==> config.mk <==
export PLATFORM = asap7
export DESIGN_NAME = bin_enc_iter
export DESIGN_NICKNAME = d
export VERILOG_FILES = /design/src/rtl/bin_enc_iter.sv
export SDC_FILE = /design/constraint.sdc
export NUM_CORES = 1
export LEC_CHECK = 0
export BUFFER_PORTS_ARGS = -buffer_cell BUFx2_ASAP7_75t_R
export CAP_MARGIN = 20
export CORE_MARGIN = 1.5
export CORE_UTILIZATION = 50
export CORNER = BC
export CTS_CLUSTER_SIZE = 24
export DETAILED_ROUTE_END_ITERATION = 12
export PLACE_DENSITY_LB_ADDON = 0.1
export SYNTH_ARGS = -nofsm -noshare
export SYNTH_HDL_FRONTEND = slang
export SYNTH_SLANG_ARGS = --single-unit
==> constraint.sdc <==
# times in ps, capacitances in fF
create_clock -name clk -period 372 [get_ports clk]
set_input_delay 55.8 -clock clk [delete_from_list [all_inputs] [get_ports clk]]
set_output_delay 55.8 -clock clk [all_outputs]
set_load 0.5 [all_outputs]
==> src/rtl/bin_enc_iter.sv <==
// Sequential binary encoder: accepts a bit vector and emits the index of every
// active bit, one per handshake beat, in LSB-first or MSB-first priority order.
module bin_enc_iter #(
    parameter int OUT  = 3,
    parameter int IN   = 1 << OUT,
    parameter bit ACT  = 1'b1,   // 1: a 1 bit is active, 0: a 0 bit is active
    parameter bit MODE = 1'b0    // 0: lowest index first, 1: highest index first
) (
    input  logic           clk,
    input  logic           reset,
    input  logic           in_valid,
    output logic           in_ready,
    input  logic [IN-1:0]  in,
    output logic           out_valid,
    input  logic           out_ready,
    output logic [OUT-1:0] out,
    output logic           out_last,
    output logic           none
);

    typedef enum logic [1:0] {
        IDLE,
        SCAN,
        NONE
    } state_t;

    state_t          state_q, state_d;
    logic [IN-1:0]   vec_q, vec_d;
    logic [IN-1:0]   vec_in;
    logic [IN-1:0]   clr_mask;
    logic [OUT-1:0]  idx;
    logic            one_left;

    assign vec_in = ACT ? in : ~in;

    // Priority search: the last match in loop order wins, so the loop direction
    // is the reverse of the scan order.
    always_comb begin
        // NOTE: every variable gets a default before any conditional assignment,
        // so no path leaves it unassigned and no latch is inferred.
        idx = '0;
        if (MODE == 1'b0) begin
            for (int i = IN - 1; i >= 0; i--) begin
                if (vec_q[i]) idx = OUT'(i);
            end
        end else begin
            for (int i = 0; i < IN; i++) begin
                if (vec_q[i]) idx = OUT'(i);
            end
        end
    end

    assign one_left = (vec_q != '0) && ((vec_q & (vec_q - IN'(1))) == '0);
    assign clr_mask = IN'(1) << idx;

    always_comb begin
        state_d = state_q;
        vec_d   = vec_q;
        unique case (state_q)
            IDLE: begin
                if (in_valid) begin
                    vec_d   = vec_in;
                    state_d = (vec_in != '0) ? SCAN : NONE;
                end
            end
            SCAN: begin
                if (out_ready) begin
                    vec_d = vec_q & ~clr_mask;
                    if (one_left) state_d = IDLE;
                end
            end
            NONE: begin
                state_d = IDLE;
            end
            default: begin
                state_d = IDLE;
                vec_d   = '0;
            end
        endcase
    end

    always_ff @(posedge clk) begin
        // NOTE: sequential state uses non-blocking assignments so every flop
        // samples the pre-edge values regardless of statement order.
        if (reset) begin
            state_q <= IDLE;
            vec_q   <= '0;
        end else begin
            state_q <= state_d;
            vec_q   <= vec_d;
        end
    end

    // Handshake flags decode straight from the state register; index outputs
    // are forced to zero whenever no beat is presented.
    assign in_ready  = (state_q == IDLE);
    assign out_valid = (state_q == SCAN);
    assign none      = (state_q == NONE);
    assign out       = out_valid ? idx : '0;
    assign out_last  = out_valid & one_left;

endmodule

==> impl_metrics.json, run 1 <==
{
  "status": "complete, no violations",
  "layout_commonest_cell": "BUFx2",
  "cap_viol_max_count": 0,
  "hold_buffers": 0,
  "tritoncts": "built",
  "ant_nets": 0,
  "gp_congestion": 0.526,
  "grt_pass1_vias": 881,
  "die-area_sq_um": 59.7,
  "postCtsSetupBuffers": 0,
  "comb_power_share_pct": 36.1,
  "internal_power_w": 0.0000780,
  "crit_path_cell_trace": "INVx2 > NAND2x1 > INVx1 > OA211x2 > BUFx2",
  "startpoint_type": "flop",
  "avgSynthCellArea_sq_um": 0.111,
  "gr-usage-all-layers_pct": 5.01,
  "gr-total-overflow": 0,
  "fin_crit_sh_pct": 70.0,
  "fill_cells": 125,
  "worstMarginPinSlew_ps": 72.7,
  "clkSlewWorstSetupHoldPaths_ps": 14,
  "switching_share_pct": 33.5,
  "syn_nets": 113,
  "vias_per_cell": 6.31,
  "first_iter_violations": 79,
  "num_vias": 947,
  "hpwlAfterDp_microns": 180,
  "tns_ps": 0,
  "cpMaxStageDelayCell": "DFFHQNx1",
  "num-nets-final": 130,
  "syn_inst": 101,
  "cpPeakStageDelay_ps": 67,
  "postLayoutCoreUtil_pct": 60.9,
  "cts.path.max_buffers": 2,
  "period_needed_ps": 261,
  "crit_required_ps": 316,
  "cts_resized": 0,
  "totalWireLength_microns": 227,
  "layout-drive-gt1-share_pct": 35.3,
  "max_slew_margin_pct": 77.3,
  "power_density_nw_per_um2": 8940,
  "dieHeight_microns": 7.73,
  "grt_pass1_wl_microns": 388,
  "path_class": "flop to primary output",
  "slew_violations": 0,
  "hold_viol": 0,
  "portBuffers": 18,
  "p_clk_share_pct": 20.6,
  "htree_levels": 1,
  "antenna_cells": 0,
  "arrival_ps": 205,
  "end_kind": "primary output",
  "detail_route.wl_per_cell_microns": 1.51,
  "drc": 0,
  "cts.sinks": 10,
  "setup_viol_count_final": 0,
  "synth_warnings": 1,
  "clk_latency_ps": 29,
  "cts_buffers": 3,
  "worstHoldPathType": "input pin to flop",
  "ys_seq_area_share_pct": 26.1,
  "rsz0062_at_grt": "no",
  "netSwitchingPower_w": 0.0000393,
  "io_pins": 19,
  "die_w_microns": 7.73,
  "dr.pass1.iters": 2,
  "floorplan.initialDensity_pct": 51.9,
  "max-vdd-ir-drop_uv": 2160,
  "p_leak_nw": 7.87,
  "seq_power_share_pct": 43.3,
  "ys_types": 23,
  "area_growth_pct": 17.3,
  "std_cell_rows": 17,
  "grt_max_degree": 13,
  "fmax_mhz": 3840,
  "ys_ff_latch": 10,
  "final_cell_mix": "BUFx2, AO21x1, INVx1, DFFHQNx1, AND4x1",
  "syn_area_sq_um": 11.2,
  "core_area_sq_um": 21.6,
  "cts-root-buf": "BUFx2",
  "crit_fanout": 12,
  "fin_skew_ps": 1.46
}
==> per-stage QoR <==
| stage | hold WS, ps | std cells | total power [W] | setup slack, ps | instance area [sq um] |
|---|---|---|---|---|---|
| 3_3_place_gp | 54.7 | 147 | 0.0000941 | 151 | 12.9 |
| 5_1_grt | 44.6 | 150 | 0.000121 | 103 | 13.1 |
| 2_1_floorplan | 52.2 | 101 | 0.0000871 | 176 | 11.2 |
| 4_1_cts | 44.7 | 150 | 0.000117 | 113 | 13.1 |
| 6_report | 45.1 | 150 | 0.000117 | 111 | 13.1 |
| 3_5_place_dp | 55.2 | 147 | 0.0000942 | 146 | 12.9 |
==> worst paths after layout <==
| check | end | start | slack (ps) | cells past startpoint |
|---|---|---|---|---|
| worst max register to register | state_q[0] | vec_q[0] | 196 | 5 |
| worst min-delay path | vec_q[6] | reset | 45 | 2 |
| worst min register to register | vec_q[6] | vec_q[6] | 56 | 2 |
| worst max-delay path | out[2] | state_q[0] | 111 | 5 |
==> power by group through the flow <==
stage,logic (W),registers [W],clock network (W)
3_3_place_gp,0.0000422,0.0000520,0
6_report,0.0000423,0.0000508,0.0000242
5_1_grt,0.0000441,0.0000512,0.0000258
3_5_place_dp,0.0000422,0.0000520,0
2_1_floorplan,0.0000384,0.0000487,0
4_1_cts,0.0000423,0.0000507,0.0000241
==> flip-flops by register name, indices dropped and copies added, names as in the netlist <==
register,count
state_q,2
vec_q,8
==> synth_stat cells <==
cell type	count	share of area, %
OR3x1	4	3.1
OR2x2	2	1.6
AND2x2	3	2.3
OR4x1	3	2.7
DFFHQNx1	10	26
OR3x2	1	0.91
OA21x2	4	3.7
NAND2x1	6	4.7
NAND3x1	1	1.4
INVx2	2	1.0
AO21x1	13	10
AND4x1	8	7.3
OA211x2	5	5.2
NOR2x2	1	1.3
OR5x1	2	2.1
AND3x1	4	3.1
NOR2x1	5	3.9
AOI21x1	6	6.3
INVx1	12	4.7
AND4x2	2	2.1
BUFx6f	2	2.6
BUFx2	4	2.6
OAI21x1	1	1.0
==> metal layers <==
layer  vias to the layer above  wire [microns]  GRT usage (%)
M1                         389               -              -
M2                         497              94           10.9
M3                          52              99           8.44
M4                           9              26           3.64
M5                           0               6           1.78
M6                           0               0              0
M7                           -               0              0
==> cell families (layout without fill, tap and decap cells) <==
logic type	after synthesis	count (layout)	share of synthesized area [%]
flip-flops	10	10	26.1
AND/OR/NAND/NOR	42	42	36.6
AO/OA/AOI/OAI	29	29	26.3
buffers and inverters	20	35	11.0
==> worst max-delay path: cells and delay by family (launching register included) <==
kind	cells	cell delay, ps
buffers and inverters	3	54
flip-flops	1	67
AO/OA/AOI/OAI	1	32
AND/OR/NAND/NOR	1	22
==> layout make-up <==
class                   count  area (sq um)  share of cell area (%)
multi-input cells          71          7.04                    53.7
flip-flops and latches     10          2.92                    22.2
repair buffers             18          1.31                    10.0
well taps                  34         0.991                    7.56
inverters                  14         0.642                    4.89
clock buffers               3         0.219                    1.67
Note: power is estimated with default switching activity, not from simulation.
==> run 2, diff against run 1 <==
--- a/config.mk
+++ b/config.mk
@@ -5,6 +5,7 @@
 export SDC_FILE = /design/constraint.sdc
 export NUM_CORES = 1
 export LEC_CHECK = 0
+export ABC_AREA = 1
 export BUFFER_PORTS_ARGS = -buffer_cell BUFx2_ASAP7_75t_R
 export CAP_MARGIN = 20
 export CORE_MARGIN = 1.5
==> constraint.sdc (replaced) <==
# times in ps, capacitances in fF
create_clock -name clk -period 250 [get_ports clk]
set_input_delay 37.5 -clock clk [delete_from_list [all_inputs] [get_ports clk]]
set_output_delay 37.5 -clock clk [all_outputs]
set_load 0.5 [all_outputs]
==> impl_metrics.json, run 2 <==
{
  "status": "complete, no violations",
  "cpMaxStageDelayCell": "DFFHQNx1",
  "synthAdderAreaFrac_pct": 0,
  "end_kind": "primary output",
  "path_class": "flop to primary output",
  "num-nets-final": 125,
  "m2Wirelength_microns": 86,
  "comb_power_share_pct": 37.2,
  "largestRegisters": "vec_q: 8 flops, state_q: 2 flops",
  "startpoint_type": "flop",
  "timing.rr.end": "state_q[0]",
  "hold_buffers": 0,
  "final_cell_mix": "BUFx2, NOR2x1, INVx1, DFFHQNx1, OA21x2",
  "clk_latency_ps": 29,
  "arrival_ps": 200,
  "fin_skew_ps": 1.68,
  "postCtsSetupBuffers": 0,
  "drc": 0,
  "synth_top_cell_area_share_pct": 26.8,
  "tns_ps": 0,
  "ys_seq_area_share_pct": 26.8,
  "dr_wl_m4_microns": 22,
  "cts.sinks": 10,
  "syn_area_sq_um": 10.9,
  "htree_levels": 1,
  "tritoncts": "built",
  "portBuffers": 18,
  "largest-register": "vec_q",
  "crit_path_cell_trace": "NAND2x1 > NOR2x2 > AND2x2 > NOR3x1 > AND3x1 > BUFx2",
  "power_density_nw_per_um2": 14600,
  "rsz0062_at_grt": "no",
  "floorplan.initialDensity_pct": 54.1,
  "first_iter_violations": 13,
  "worstHoldPathType": "input pin to flop",
  "setup_viol_count_final": 0,
  "detail_route.wl_per_cell_microns": 1.49,
  "cts-root-buf": "BUFx2",
  "layout_commonest_cell": "BUFx2",
  "ys_types": 26,
  "synthArstFlopShare_pct": 0,
  "num_vias": 837,
  "yosysMostFrequentCell": "NOR2x1",
  "synth_comb_area_leader": "compound AO/OA/AOI/OAI gates",
  "synth_common_cells": "NOR2x1, DFFHQNx1, INVx1",
  "holdWs_ps": 18.1,
  "syn_nets": 103,
  "largest_register_ffs": 8,
  "antenna_cells": 0,
  "r2r_slack_ps": 68,
  "cpPeakStageDelay_ps": 51,
  "ant_nets": 0,
  "synth-compound-area-share_pct": 35.8,
  "crit_required_ps": 213,
  "io_pins": 19,
  "cts_buffers": 3,
  "gr-total-overflow": 0,
  "ff2ff_path_depth": 7,
  "die_w_microns": 7.66,
  "cts_resized": 0,
  "seq_power_share_pct": 38.0,
  "ys_ff_latch": 10,
  "vias_per_cell": 5.81,
  "synth_xor_xnor_area_share_pct": 0,
  "hpwlAfterDp_microns": 186,
  "totalWireLength_microns": 215,
  "layout-drive-gt1-share_pct": 35.7,
  "gr-usage-all-layers_pct": 4.92,
  "fill_cells": 120,
  "max-vdd-ir-drop_uv": 4100,
  "netSwitchingPower_w": 0.0000711,
  "dr.pass1.iters": 2,
  "crit_start": "vec_q[0]",
  "fmax_mhz": 4220,
  "fin_crit_sh_pct": 94.8,
  "max_slew_margin_pct": 81.7,
  "yosys.area_share.simple_pct": 30.3,
  "cts.path.max_buffers": 2,
  "p_clk_share_pct": 24.8,
  "crit_end": "out_last",
  "crit_fanout": 5,
  "grt_pass1_wl_microns": 371,
  "slew_violations": 0,
  "syn_inst": 91,
  "cap_viol_max_count": 0,
  "gp_congestion": 0.524,
  "grt_max_degree": 12,
  "worstMarginPinSlew_ps": 58.7,
  "switching_share_pct": 36.5,
  "post-synth-top-area-cell": "DFFHQNx1",
  "grt_pass1_vias": 838,
  "dieHeight_microns": 7.66,
  "synth_warnings": 1,
  "m3WireLength_microns": 97,
  "clkSlewWorstSetupHoldPaths_ps": 15,
  "period_needed_ps": 237,
  "die-area_sq_um": 58.7,
  "timing.rr.start": "vec_q[0]",
  "synthTopCellsByArea": "DFFHQNx1, NOR2x1, AOI21x1",
  "synth_flop_cell": "DFFHQNx1",
  "avgSynthCellArea_sq_um": 0.119,
  "internal_power_w": 0.000124,
  "hold_viol": 0,
  "p_leak_nw": 7.35,
  "area_growth_pct": 23.1,
  "core_area_sq_um": 20.1,
  "std_cell_rows": 16
}
-- run 2: cell type report --
class                      count  area, sq um  area share (%)
sequential                    10         2.92            21.8
tap                           32        0.933            6.98
timing repair buffer          18         1.31            9.81
clock buffer                   4        0.335            2.51
inverter                      13        0.685            5.13
multi-input combinational     67         7.19            53.8
-- run 2: worst max-delay path: cells and delay by family, from the launching register on --
family | cells | cell delay, ps
DFF | 1 | 51
and+or+nand+nor | 5 | 105
buffers and inverters | 1 | 13
-- run 2: kinds of logic (layout without fill, tap and decap cells) --
family / Yosys count / count (layout)
DFF: 10 / 10
and+or+nand+nor: 33 / 33
AOI/OAI and AO/OA: 34 / 34
buffers and inverters: 14 / 35
-- run 2: through the flow --
stage	total power [W]	instances	worst slack [ps]	utilization, %	instance area, sq um
floorplan	0.000135	91	69.6	-	10.9
global placement	0.000148	140	51.7	65.0	13.0
detailed placement	0.000149	140	47.8	65.0	13.0
CTS	0.000195	144	13.1	66.6	13.4
global route	0.000202	144	6.25	66.6	13.4
finish	0.000195	144	12.9	66.6	13.4
-- run 2: power groups by stage --
| stage | sequential [W] | clock [W] | combinational [W] |
|---|---|---|---|
| 6_report | 0.0000741 | 0.0000483 | 0.0000725 |
| 5_1_grt | 0.0000745 | 0.0000513 | 0.0000757 |
| 4_1_cts | 0.0000741 | 0.0000484 | 0.0000729 |
| 3_5_place_dp | 0.0000760 | 0 | 0.0000727 |
| 3_3_place_gp | 0.0000759 | 0 | 0.0000724 |
| 2_1_floorplan | 0.0000753 | 0 | 0.0000595 |
-- run 2: worst min-delay path by stage --
stage	to	slack, ps	cells after the start	from
after floorplan	state_q[0]	32	1	reset
after global placement	state_q[0]	51	2	reset
after detailed placement	vec_q[2]	52	2	reset
after CTS	vec_q[2]	18	2	reset
after global routing	vec_q[2]	18	2	reset
final	vec_q[2]	18	2	reset
-- run 2: routing by layer --
layer	global-route usage, %	part of all wire, %	vias up
M1	-	-	356
M4	2.68	10	10
M6	0	0	0
M3	9.12	45	42
M5	1.79	3.7	0
M7	0	0	-
M2	10.5	40	429
==> run 3, diff against run 2 <==
--- a/config.mk
+++ b/config.mk
@@ -13,7 +13,7 @@
 export CORNER = BC
 export CTS_CLUSTER_SIZE = 24
 export DETAILED_ROUTE_END_ITERATION = 12
-export PLACE_DENSITY_LB_ADDON = 0.1
+export PLACE_DENSITY = 0.76
 export SYNTH_ARGS = -nofsm -noshare
 export SYNTH_HDL_FRONTEND = slang
 export SYNTH_SLANG_ARGS = --single-unit
==> impl_metrics.json, run 3 (synthesis results as in run 2) <==
{
  "cpPeakStageDelay_ps": 50,
  "layout.area.seq_sq_um": 2.92,
  "p_leak_nw": 7.34,
  "power_density_nw_per_um2": 13800,
  "htree_levels": 1,
  "path_class": "flop to primary output",
  "slew_violations": 0,
  "holdWs_ps": 18.7,
  "rsz0062_at_grt": "no",
  "grt_pass1_vias": 879,
  "area_growth_pct": 22.8,
  "gp_congestion": 0.516,
  "netSwitchingPower_w": 0.0000686,
  "totalWireLength_microns": 221,
  "antenna_cells": 0,
  "fin_skew_ps": 1.59,
  "tritoncts": "built",
  "gr-usage-all-layers_pct": 5.16,
  "fin_crit_sh_pct": 94.3,
  "num-nets-final": 126,
  "grt_pass1_wl_microns": 385,
  "std_cell_rows": 16,
  "largest-register": "vec_q",
  "die-area_sq_um": 58.7,
  "floorplan.initialDensity_pct": 54.1,
  "critPathBufInv": 1,
  "gr-total-overflow": 0,
  "max-vdd-ir-drop_uv": 4360,
  "hold_viol": 0,
  "vias_per_cell": 6.05,
  "switching_share_pct": 37.3,
  "startpoint_type": "flop",
  "crit_required_ps": 213,
  "period_needed_ps": 236,
  "p_clk_share_pct": 19.4,
  "clk_latency_ps": 29,
  "cts_buffers": 3,
  "ant_nets": 0,
  "fmax_mhz": 4240,
  "first_iter_violations": 9,
  "core_area_sq_um": 20.1,
  "largestRegisters": "vec_q: 8 flops, state_q: 2 flops",
  "hpwlAfterDp_microns": 197,
  "crit_fanout": 5,
  "cap_viol_max_count": 0,
  "end_kind": "primary output",
  "final_cell_mix": "BUFx2, NOR2x1, INVx1, DFFHQNx1, OA21x2",
  "cts_resized": 0,
  "fill_cells": 134,
  "layout-drive-gt1-share_pct": 35.7,
  "hold_buffers": 0,
  "status": "complete, no violations",
  "io_pins": 19,
  "postCtsSetupBuffers": 0,
  "portBuffers": 18,
  "comb_power_share_pct": 40.1,
  "layout_commonest_cell": "BUFx2",
  "cts-root-buf": "BUFx2",
  "die_w_microns": 7.66,
  "crit_path_cell_trace": "NAND2x1 > NOR2x2 > AND2x2 > NOR3x1 > AND3x1 > BUFx2",
  "dr.pass1.iters": 2,
  "num_vias": 871,
  "dieHeight_microns": 7.66,
  "cpMaxStageDelayCell": "DFFHQNx1",
  "internal_power_w": 0.000115,
  "arrival_ps": 198,
  "multi_input_area_sq_um": 7.19,
  "cts.sinks": 10,
  "worstHoldPathType": "input pin to flop",
  "worstMarginPinSlew_ps": 44.3,
  "detail_route.wl_per_cell_microns": 1.53,
  "clkSlewWorstSetupHoldPaths_ps": 13,
  "largest_register_ffs": 8,
  "crit_family": "simple AND/OR/NAND/NOR gates",
  "tns_ps": 0,
  "max_slew_margin_pct": 86.1,
  "setup_viol_count_final": 0,
  "cts.path.max_buffers": 2,
  "seq_power_share_pct": 40.4,
  "grt_max_degree": 8,
  "drc": 0
}
## run 3: final timing paths
path,start,endpoint,slack (ps),cells after the start
max,vec_q[0],out_last,14,6
min,reset,state_q[0],19,2
max reg2reg,vec_q[0],state_q[0],72,7
min reg2reg,vec_q[2],vec_q[2],54,2
## run 3: power groups by stage
stage,Sequential [W],Combinational [W],Clock (W)
5_1_grt,0.0000745,0.0000774,0.0000391
4_1_cts,0.0000742,0.0000741,0.0000360
3_5_place_dp,0.0000760,0.0000739,0
2_1_floorplan,0.0000753,0.0000595,0
3_3_place_gp,0.0000759,0.0000731,0
6_report,0.0000742,0.0000737,0.0000357
## run 3: routing by layer
metal / GRT usage [%] / share of wire [%] / vias up / wire length, microns
M1: - / - / 357 / -
M4: 3.25 / 16 / 10 / 35
M6: 0 / 0 / 0 / 0
M7: 0 / 0 / - / 0
M3: 9.71 / 43 / 60 / 96
M2: 10.2 / 37 / 444 / 81
M5: 2.22 / 3.6 / 0 / 8
## run 3: final cells by class
cell class	instances	area share [%]
Inverter	13	5.14
Sequential cell	10	21.9
Multi-Input combinational cell	67	53.9
Timing Repair Buffer	19	10.5
Tap cell	32	6.99
Clock buffer	3	1.64
## run 3: per-stage QoR
step | utilization [%] | area [sq um] | worst slack, ps | cells | total power (W)
after global routing | 66.5 | 13.3 | 6.00 | 144 | 0.000191
final | 66.5 | 13.3 | 14.4 | 144 | 0.000184
after floorplan | - | 10.9 | 69.6 | 91 | 0.000135
after CTS | 66.5 | 13.3 | 14.1 | 144 | 0.000184
after detailed placement | 65.4 | 13.1 | 46.8 | 141 | 0.000150
after global placement | 65.4 | 13.1 | 51.9 | 141 | 0.000149
